**src/rtl/usb_fs_tx_serializer.sv**
```systemverilog
// USB full-speed transmit bit engine: SYNC, LSB-first data with bit stuffing
// and NRZI, then EOP, all timed from the reference clock.
module usb_fs_tx_serializer #(
    parameter int REF_CLK_FREQ = 48_000_000,
    parameter int USB_BIT_RATE = 12_000_000,
    parameter int STUFF_RUN    = 6
) (
    input  logic       clk,
    input  logic       rst_n,
    input  logic [7:0] tx_data,
    input  logic       tx_valid,
    input  logic       tx_last,
    output logic       tx_ready,
    output logic       tx_dp,
    output logic       tx_dn,
    output logic       tx_oe,
    output logic       tx_busy,
    output logic       tx_underrun
);
    localparam int BIT_PERIOD_TICKS = REF_CLK_FREQ / USB_BIT_RATE;
    localparam int TW = (BIT_PERIOD_TICKS > 1) ? $clog2(BIT_PERIOD_TICKS) : 1;
    localparam int OW = $clog2(STUFF_RUN + 1);

    typedef enum logic [2:0] {
        IDLE    = 3'd0,
        SYNC    = 3'd1,
        DATA    = 3'd2,
        EOP_SE0 = 3'd3,
        EOP_J   = 3'd4
    } state_t;

    state_t        r_state, w_state_next;
    logic [TW-1:0] r_timer, w_timer_next;
    logic [OW-1:0] r_ones, w_ones_next;
    logic [2:0]    r_bitcnt, w_bitcnt_next;
    logic [7:0]    r_shift, w_shift_next;
    logic          r_last, w_last_next;
    logic          r_lvl, w_lvl_next;
    logic          r_eop_cnt, w_eop_cnt_next;
    logic          r_dp, w_dp_next;
    logic          r_dn, w_dn_next;
    logic          r_oe, w_oe_next;

    logic          w_bound;
    logic          w_stuff_due;
    logic          w_byte_end;
    logic          w_need_byte;
    logic          w_emit;
    logic          w_bit;
    logic [2:0]    w_nxt_idx;

    // A bit time ends when the timer reaches its last tick.
    assign w_bound     = (r_timer == TW'(BIT_PERIOD_TICKS - 1));
    assign w_stuff_due = (r_ones == OW'(STUFF_RUN));
    // Byte-end boundary of SYNC or a data byte, after any pending stuff bit.
    assign w_byte_end  = ((r_state == SYNC) || (r_state == DATA)) && w_bound &&
                         !w_stuff_due && (r_bitcnt == 3'd7);
    assign w_need_byte = w_byte_end && !r_last;
    assign w_nxt_idx   = r_bitcnt + 3'd1;

    assign tx_ready    = w_need_byte && tx_valid;
    assign tx_underrun = w_need_byte && !tx_valid;
    assign tx_dp       = r_dp;
    assign tx_dn       = r_dn;
    assign tx_oe       = r_oe;
    assign tx_busy     = r_oe;

    // Next-state logic: sequencing, byte loading, stuffing and NRZI encoding.
    always_comb begin
        w_state_next   = r_state;
        w_timer_next   = r_timer;
        w_ones_next    = r_ones;
        w_bitcnt_next  = r_bitcnt;
        w_shift_next   = r_shift;
        w_last_next    = r_last;
        w_lvl_next     = r_lvl;
        w_eop_cnt_next = r_eop_cnt;
        w_dp_next      = r_dp;
        w_dn_next      = r_dn;
        w_oe_next      = r_oe;
        w_emit         = 1'b0;
        w_bit          = 1'b0;

        if (r_state != IDLE) begin
            w_timer_next = w_bound ? '0 : r_timer + TW'(1);
        end

        case (r_state)
            IDLE: begin
                if (tx_valid) begin
                    // First SYNC bit is a 0: line goes from J to K right away.
                    w_state_next  = SYNC;
                    w_timer_next  = '0;
                    w_bitcnt_next = 3'd0;
                    w_ones_next   = '0;
                    w_last_next   = 1'b0;
                    w_lvl_next    = 1'b0;
                    w_dp_next     = 1'b0;
                    w_dn_next     = 1'b1;
                    w_oe_next     = 1'b1;
                end
            end
            SYNC, DATA: begin
                if (w_bound) begin
                    if (w_stuff_due) begin
                        // Stuffed 0; the data bit position does not advance.
                        w_emit = 1'b1;
                        w_bit  = 1'b0;
                    end else if (r_bitcnt != 3'd7) begin
                        w_bitcnt_next = w_nxt_idx;
                        w_emit        = 1'b1;
                        w_bit         = (r_state == SYNC) ? (w_nxt_idx == 3'd7)
                                                          : r_shift[w_nxt_idx];
                    end else if (r_last || !tx_valid) begin
                        w_state_next   = EOP_SE0;
                        w_eop_cnt_next = 1'b0;
                        w_dp_next      = 1'b0;
                        w_dn_next      = 1'b0;
                    end else begin
                        w_state_next  = DATA;
                        w_shift_next  = tx_data;
                        w_last_next   = tx_last;
                        w_bitcnt_next = 3'd0;
                        w_emit        = 1'b1;
                        w_bit         = tx_data[0];
                    end
                end
            end
            EOP_SE0: begin
                if (w_bound) begin
                    if (!r_eop_cnt) begin
                        w_eop_cnt_next = 1'b1;
                    end else begin
                        w_state_next = EOP_J;
                        w_dp_next    = 1'b1;
                        w_dn_next    = 1'b0;
                    end
                end
            end
            EOP_J: begin
                if (w_bound) begin
                    w_state_next = IDLE;
                    w_timer_next = '0;
                    w_oe_next    = 1'b0;
                    w_dp_next    = 1'b1;
                    w_dn_next    = 1'b0;
                end
            end
            default: begin
                w_state_next = IDLE;
                w_oe_next    = 1'b0;
                w_dp_next    = 1'b1;
                w_dn_next    = 1'b0;
            end
        endcase

        if (w_emit) begin
            // NRZI: 0 toggles the level, 1 holds it and extends the ones run.
            w_lvl_next  = w_bit ? r_lvl : ~r_lvl;
            w_ones_next = w_bit ? OW'(r_ones + OW'(1)) : '0;
            w_dp_next   = w_lvl_next;
            w_dn_next   = ~w_lvl_next;
        end
    end

    // State and line registers; reset forces idle J with the driver off.
    always_ff @(posedge clk or negedge rst_n) begin
        if (!rst_n) begin
            r_state   <= IDLE;
            r_timer   <= '0;
            r_ones    <= '0;
            r_bitcnt  <= 3'd0;
            r_shift   <= 8'd0;
            r_last    <= 1'b0;
            r_lvl     <= 1'b1;
            r_eop_cnt <= 1'b0;
            r_dp      <= 1'b1;
            r_dn      <= 1'b0;
            r_oe      <= 1'b0;
        end else begin
            r_state   <= w_state_next;
            r_timer   <= w_timer_next;
            r_ones    <= w_ones_next;
            r_bitcnt  <= w_bitcnt_next;
            r_shift   <= w_shift_next;
            r_last    <= w_last_next;
            r_lvl     <= w_lvl_next;
            r_eop_cnt <= w_eop_cnt_next;
            r_dp      <= w_dp_next;
            r_dn      <= w_dn_next;
            r_oe      <= w_oe_next;
        end
    end
endmodule
```
**config.mk**
```make
export PLATFORM = asap7
export DESIGN_NAME = usb_fs_tx_serializer
export DESIGN_NICKNAME = d
export VERILOG_FILES = /design/src/rtl/usb_fs_tx_serializer.sv
export SDC_FILE = /design/constraint.sdc
export NUM_CORES = 1
export LEC_CHECK = 0
export BUFFER_PORTS_ARGS = -buffer_cell BUFx2_ASAP7_75t_R
export CAP_MARGIN = 20
export CELL_PAD_IN_SITES_DETAIL_PLACEMENT = 0
export CELL_PAD_IN_SITES_GLOBAL_PLACEMENT = 1
export CORE_ASPECT_RATIO = 1.5
export CORE_MARGIN = 1
export CORE_UTILIZATION = 40
export CORNER = WC
export DETAILED_ROUTE_END_ITERATION = 6
export PLACE_DENSITY_LB_ADDON = 0.08
export SETUP_SLACK_MARGIN = 40.0
export SYNTH_ARGS = -nofsm -noshare
export SYNTH_HDL_FRONTEND = slang
export SYNTH_SLANG_ARGS = --single-unit
export TNS_END_PERCENT = 100
```
**constraint.sdc**
```tcl
# times in ps, capacitances in fF
create_clock -name clk -period 700 [get_ports clk]
set_clock_uncertainty 20 [all_clocks]
set_input_delay 35 -clock clk [delete_from_list [all_inputs] [get_ports clk]]
set_output_delay 35 -clock clk [all_outputs]
set_load 1 [all_outputs]
```
==> impl_metrics.py, run 1 <==
metrics = {
    "clock_network": {
        "clk-insertion-delay-late_ps": 75,
        "cts_root_buf": "BUFx2",
        "cts_buffers": 3,
        "path_clk_slew_ps": 67,
        "cts-resized-gates": 0,
        "post-cts-setup-buffers": 0,
        "cts_tree": "done",
        "cts_num_sinks": 25,
        "h-tree-depth": 1,
        "clockBufferDepth": 2,
    },
    "final_layout": {
        "drive_gt1_frac": 0.3237,
        "area_growth_pct": 20.56,
        "final_cell_mix": "46 x BUFx2, 25 x DFFASRHQNx1, 25 x TIEHIx1",
        "final_common_cell": "BUFx2",
        "final_nets": 254,
        "finish.utilization": 0.4942,
        "diodes": 0,
    },
    "drt": {
        "drc_errors": 0,
        "drtAntennaViolNets": 0,
        "drt_first_pass_iters": 2,
        "vias_per_cell": 5.595,
        "wirelength_microns": 469,
        "vias": 1740,
        "first_iter_violations": 20,
        "wire_per_inst_microns": 1.508,
    },
    "pwr": {
        "leakagePower_uw": 0.2769,
        "p_per_area_nw_per_um2": 7159,
        "p_clk_frac": 0.069,
        "p_comb_frac": 0.586,
        "p_seq_frac": 0.345,
        "ir_worst_vdd_mv": 1.239,
        "p_total_uw": 213.0,
        "switching_power_uw": 92.08,
        "intPower_uw": 120.7,
        "swShare": 0.4322,
    },
    "sta": {
        "fin_crit_sh": 0.7994,
        "hold_ws_ps": 3.139,
        "hold_violations": 0,
        "fin_tns_setup_ps": 0,
        "setup_viol": 0,
        "maxSlewHeadroom": 0.3764,
        "report.final.slew_viol_count": 0,
        "rsz0062_at_grt": "no",
        "period_minus_slack_ps": 559.5,
        "worst_pin_slew_ps": 199.5,
        "fmax_ghz": 1.787,
    },
    "critical_path": {
        "critPathKind": "flop to primary output",
        "reg2reg_depth": 6,
        "startpoint_type": "flop",
        "end_kind": "primary output",
        "cp.required_ps": 645,
        "crit_cells": 4,
        "crit_path_top_delay_cell": "DFFASRHQNx1",
        "crit_chain": "OR3x1, AOI211x1, AND2x4, BUFx2",
        "path_buf_inv": 1,
        "crit_arrival_ps": 505,
        "crit_fanout": 17,
        "slowest_delay_ps": 181,
        "crit_family": "flip-flops",
    },
    "logic_synthesis": {
        "yosysWarnings": 1,
        "syn_avg_cell_area_sq_um": 0.1356,
        "synth_flop_cell": "DFFASRHQNx1",
        "seq_area_frac_synth": 0.3839,
        "ys_ff_latch": 25,
        "postSynthCellCount": 182,
        "synth_cell_type_count": 37,
        "syn_area_sq_um": 24.68,
        "async_flop_share": 1.000,
    },
    "die": {
        "die_h_microns": 11.62,
        "start_util": 0.4099,
        "rows": 35,
        "die_width_microns": 8.414,
        "die-area_sq_um": 97.78,
        "core-area_sq_um": 60.22,
        "io_pins": 18,
    },
    "run_status": {
        "status": "finished, final reports clean",
    },
    "placement": {
        "hpwl_microns": 349.6,
        "io_buffers": 17,
        "place.gp.congestion": 0.5221,
    },
    "global_route": {
        "grt_max_degree": 24,
        "grt_util_all_layers": 0.06293,
        "grt_pass1_vias": 1725,
        "grt_pass1_wl_microns": 780,
        "grt_overflow": 0,
    },
    "hold_path": {
        "hp-class": "input pin to async pin",
    },
    "job": {
        "drv_cap": 0,
    },
}
[cell families (layout without fill, tap and decap cells)]
logic type	after synthesis	count (layout)	share of synthesized area
xor+xnor	3	3	0.02008
buf+inv	30	65	0.08919
compound gates	56	56	0.2493
flops	25	25	0.3839
simple gates	67	67	0.2558
other cells	1	25	0.001772
[per-layer routing]
metal,wire (microns),part of all wire,vias up,global-route usage
M1,-,-,717,-
M2,160,0.34,969,0.1188
M3,277,0.59,47,0.1503
M4,23,0.049,7,0.01437
M5,8,0.017,0,0.01726
M6,0,0,0,0
M7,0,0,-,0
[worst reg2reg max path, delay by kind of cell (launching register included)]
| family | cells | stage delay, ps |
|---|---|---|
| AO/OA/AOI/OAI | 3 | 131 |
| flip-flops | 1 | 181 |
| AND/OR/NAND/NOR | 3 | 184 |
[synthesized netlist by cell type, drive strengths merged (4+ instances only)]
master     count  area share
AO21          22       0.078
NAND2         14       0.052
AOI21          7       0.033
OA21           5       0.021
NOR2          12       0.043
AND2          11       0.041
OAI21          6       0.028
INV           19       0.034
OR3            8       0.028
DFFASRHQN     25        0.38
OR4            4       0.018
AND3           9       0.032
OA211          6       0.028
BUF           11       0.056
[power by group through the flow]
stage	combinational, uW	clock, uW	sequential [uW]
after global placement	122	0	74.4
final	125	14.6	73.5
after detailed placement	123	0	74.7
after floorplan	131	0	63.8
after CTS	126	14.9	73.6
after global routing	132	15.9	75.3
[stage by stage]
stage / cells / worst slack (ps) / instance area [sq um]
floorplan: 206 / 225.4 / 25.73
global placement: 282 / 177.4 / 27.64
detailed placement: 282 / 172.4 / 27.64
CTS: 311 / 140.6 / 29.76
global route: 311 / 117.8 / 29.76
finish: 311 / 140.5 / 29.76
[area by class of cell]
cell class,instances,area (sq um)
flip-flops and latches,25,9.477
multi-input cells,126,12.96
well taps,70,2.041
repair buffers,42,3.062
inverters,19,0.8311
tie cells,25,1.094
fillers,338,30.46
clock buffers,4,0.2916
[repair_timing]
item	4_1_cts	5_1_grt
hold buffers	25	0
setup endpoints to repair	0	0
hold endpoints to repair	35	0
[registers in the layout, indices dropped and copies added, names as in the netlist, 2 cells and up]
signal,count
r_timer,2
r_ones,3
r_shift,8
r_state,3
r_bitcnt,3
[final timing paths]
kind,start,endpoint,slack [ps]
worst max-delay path,r_bitcnt[1]$_DFFE_PN0P_,tx_ready,140
worst min-delay path,rst_n,r_lvl$_DFFE_PN1P_,3
worst max register to register,r_bitcnt[1]$_DFFE_PN0P_,tx_dp$_DFFE_PN1P_,162
worst min register to register,r_shift[0]$_DFFE_PN0P_,r_shift[0]$_DFFE_PN0P_,63
max in group asynchronous,rst_n,r_shift[3]$_DFFE_PN0P_,566
min in group clk,tx_data[6],r_shift[6]$_DFFE_PN0P_,9
(Power assumes the default switching activity.)
==> inputs of run 2 (changes only) <==
--- a/config.mk
+++ b/config.mk
@@ -5,6 +5,7 @@
 export SDC_FILE = /design/constraint.sdc
 export NUM_CORES = 1
 export LEC_CHECK = 0
+export ABC_AREA = 1
 export BUFFER_PORTS_ARGS = -buffer_cell BUFx2_ASAP7_75t_R
 export CAP_MARGIN = 20
 export CELL_PAD_IN_SITES_DETAIL_PLACEMENT = 0
==> constraint.sdc (replaced) <==
# times in ps, capacitances in fF
create_clock -name clk -period 470 [get_ports clk]
set_clock_uncertainty 20 [all_clocks]
set_input_delay 23.5 -clock clk [delete_from_list [all_inputs] [get_ports clk]]
set_output_delay 23.5 -clock clk [all_outputs]
set_load 1 [all_outputs]
==> run 2 against run 1 <==
The flow now finishes with violations (negative setup slack). Register-to-register slack got worse by 170 ps. Synthesized cell count grew 13%. Critical endpoint is now tx_dn$_DFFE_PN0P_. First-iteration DRC count grew 25%.
==> impl_metrics.py, run 2 <==
metrics = {
    "global_route": {
        "grt_pass1_wl_microns": 921,
        "grt_max_degree": 26,
        "grt_pass1_vias": 1981,
        "grt_util_all_layers": 0.07066,
        "grt_overflow": 0,
    },
    "die": {
        "rows": 36,
        "core-area_sq_um": 64.04,
        "die_h_microns": 11.95,
        "die_width_microns": 8.635,
        "start_util": 0.4126,
        "die-area_sq_um": 103.2,
        "io_pins": 18,
    },
    "sta": {
        "fmax_ghz": 2.107,
        "setup_viol": 2,
        "rsz0062_at_grt": "yes",
        "maxSlewHeadroom": 0.4265,
        "hold_violations": 0,
        "fin_ws_ps": -4.536,
        "worst_pin_slew_ps": 183.5,
        "fin_crit_sh": 1.010,
        "report.final.slew_viol_count": 0,
        "period_minus_slack_ps": 474.5,
    },
    "pwr": {
        "swShare": 0.4562,
        "intPower_uw": 186.6,
        "p_comb_frac": 0.713,
        "p_per_area_nw_per_um2": 9386,
        "p_total_uw": 343.9,
        "p_clk_frac": 0.067,
        "switching_power_uw": 156.9,
        "leakagePower_uw": 0.4027,
        "p_seq_frac": 0.220,
        "ir_worst_vdd_mv": 2.020,
    },
    "placement": {
        "hpwl_microns": 428.1,
        "place.gp.congestion": 0.5431,
        "dpl_worst_slack_ps": 4.696,
        "io_buffers": 17,
    },
    "logic_synthesis": {
        "postSynthCellCount": 206,
        "ys_ff_latch": 25,
        "seq_area_frac_synth": 0.3587,
        "synth_area_leader_cell": "DFFASRHQNx1",
        "synth_common_cells": "34 x INVx1, 25 x DFFASRHQNx1, 24 x AO21x1",
        "yosysWarnings": 1,
        "synth_top_cells_by_area": "DFFASRHQNx1 36%, AO21x1 7.9%, AND3x1 6.6%, NAND2x1 6.0%, NOR2x1 6.0%",
        "synth.most_common_cell": "INVx1",
        "synth_flop_cell": "DFFASRHQNx1",
        "async_flop_share": 1.000,
        "syn_area_sq_um": 26.42,
        "syn_avg_cell_area_sq_um": 0.1282,
        "synth_cell_type_count": 28,
        "synth_top_area_frac": 0.3587,
    },
    "critical_path": {
        "worst_r2r_endpoint": "tx_dn$_DFFE_PN0P_",
        "startpoint_type": "flop",
        "r2r_slack_ps": -5,
        "crit_arrival_ps": 509,
        "cp.required_ps": 504,
        "crit_fanout": 3,
        "end_kind": "flop",
        "r2r_start": "r_bitcnt[0]$_DFFE_PN0P_",
        "reg2reg_depth": 11,
        "critPathKind": "flop to flop",
    },
    "run_status": {
        "status": "finished with violations",
        "violations": "negative setup slack",
    },
    "drt": {
        "wire_per_inst_microns": 1.443,
        "drc_errors": 0,
        "wirelength_microns": 557,
        "drt_first_pass_iters": 3,
        "vias_per_cell": 5.192,
        "vias": 2004,
        "drtAntennaViolNets": 0,
        "first_iter_violations": 25,
    },
    "final_layout": {
        "final_common_cell": "BUFx2",
        "drive_gt1_frac": 0.4076,
        "regMostFlops": "r_shift",
        "diodes": 0,
        "final_nets": 327,
        "register_area_sq_um": 9.477,
        "largest_reg_flops": 8,
        "multiInputGateArea_sq_um": 14.61,
        "area_growth_pct": 38.69,
        "final_cell_mix": "68 x BUFx2, 28 x INVx1, 25 x DFFASRHQNx1, 25 x TIEHIx1, 24 x AO21x1",
        "nFillCells": 421,
    },
    "clock_network": {
        "clockBufferDepth": 2,
        "cts_buffers": 3,
        "path_clk_slew_ps": 76,
        "cts_root_buf": "BUFx2",
        "clk-insertion-delay-late_ps": 78,
        "cts_tree": "done",
        "cts_num_sinks": 25,
        "h-tree-depth": 1,
    },
    "hold_path": {
        "hold_end": "r_shift[5]$_DFFE_PN0P_",
        "hp-class": "input pin to flop",
        "hp-start": "tx_data[5]",
        "holdPathStages": 5,
    },
    "job": {
        "drv_cap": 0,
    },
}
run 2: cell count changes after synthesis, sizes merged, moves of 5 or more:
cell,change
AND3,+11
NAND3,+9
OR3,-6
NAND2,+7
AND2,-5
INV,+21
OA211,-6
NOR2,+11
run 2: critical path, stage by stage (launching register included):
cell,delay (ps)
DFFASRHQNx1,128
BUFx3,45
BUFx6f,27
XOR2x2,55
NAND2x1,18
AOI21x1,20
NOR2x1,21
AOI21x1,28
OAI21x1,27
NAND2x1,25
OAI21x1,18
OAI21x1,18
run 2: worst max-delay path by stage:
stage,from,to,slack [ps],cells past startpoint
CTS,r_bitcnt[1]$_DFFE_PN0P_,r_ones[1]$_DFFE_PN0P_,-17,10
finish,r_bitcnt[0]$_DFFE_PN0P_,tx_dn$_DFFE_PN0P_,-5,11
floorplan,r_bitcnt[1]$_DFFE_PN0P_,r_ones[2]$_DFFE_PN0P_,5,12
detailed placement,r_bitcnt[1]$_DFFE_PN0P_,tx_dn$_DFFE_PN0P_,5,10
global placement,r_bitcnt[0]$_DFFE_PN0P_,tx_dn$_DFFE_PN0P_,3,10
global route,r_bitcnt[0]$_DFFE_PN0P_,r_ones[1]$_DFFE_PN0P_,-22,10
run 2: what timing repair did:
action,in CTS,in global routing
setup endpoints to repair,23,23
pin swaps,21,14
endpoints found under the hold margin,35,0
gates resized for setup,21,10
setup buffers,20,8
hold buffers,21,0
run 2: metrics by stage:
| step | utilization | instance area [sq um] | setup TNS [ps] | std cells | hold WS, ps |
|---|---|---|---|---|---|
| finish | 0.5722 | 36.64 | -8.282 | 386 | 9.550 |
| global route | 0.5722 | 36.64 | -94.21 | 386 | 7.219 |
| CTS | 0.5576 | 35.71 | -58.84 | 378 | 6.551 |
| detailed placement | 0.4939 | 31.62 | 0 | 333 | 44.67 |
| global placement | 0.4939 | 31.62 | 0 | 333 | 44.49 |
| floorplan | - | 27.50 | 0 | 230 | -39.34 |
run 2: kinds of logic after synthesis:
family                 synth area share
AND/OR/NAND/NOR                  0.3422
XOR/XNOR                        0.01876
AO/OA/AOI/OAI                    0.1744
other                          0.001656
flip-flops                       0.3587
buffers and inverters            0.1043
run 2: cell type report:
type,count,area share
Tie cell,25,0.02984
Multi-Input combinational cell,133,0.3987
Clock inverter,1,0.002388
Inverter,40,0.05412
Tap cell,72,0.05730
Timing Repair Buffer,87,0.1930
Sequential cell,25,0.2587
Clock buffer,3,0.005969
run 2: power by group through the flow:
stage / sequential, uW / combinational [uW] / clock, uW
after floorplan: 75.1 / 163 / 0
after global placement: 78.0 / 196 / 0
after CTS: 76.4 / 236 / 23.6
after global routing: 76.8 / 258 / 24.7
after detailed placement: 78.3 / 196 / 0
final: 75.7 / 245 / 22.9
run 2: per-layer routing:
layer	vias to the layer above	GRT usage	wire, microns
M1	842	-	-
M2	1102	0.1295	194
M3	47	0.1798	330
M4	13	0.01021	20
M5	0	0.01772	11
M6	0	0	0
M7	-	0	0
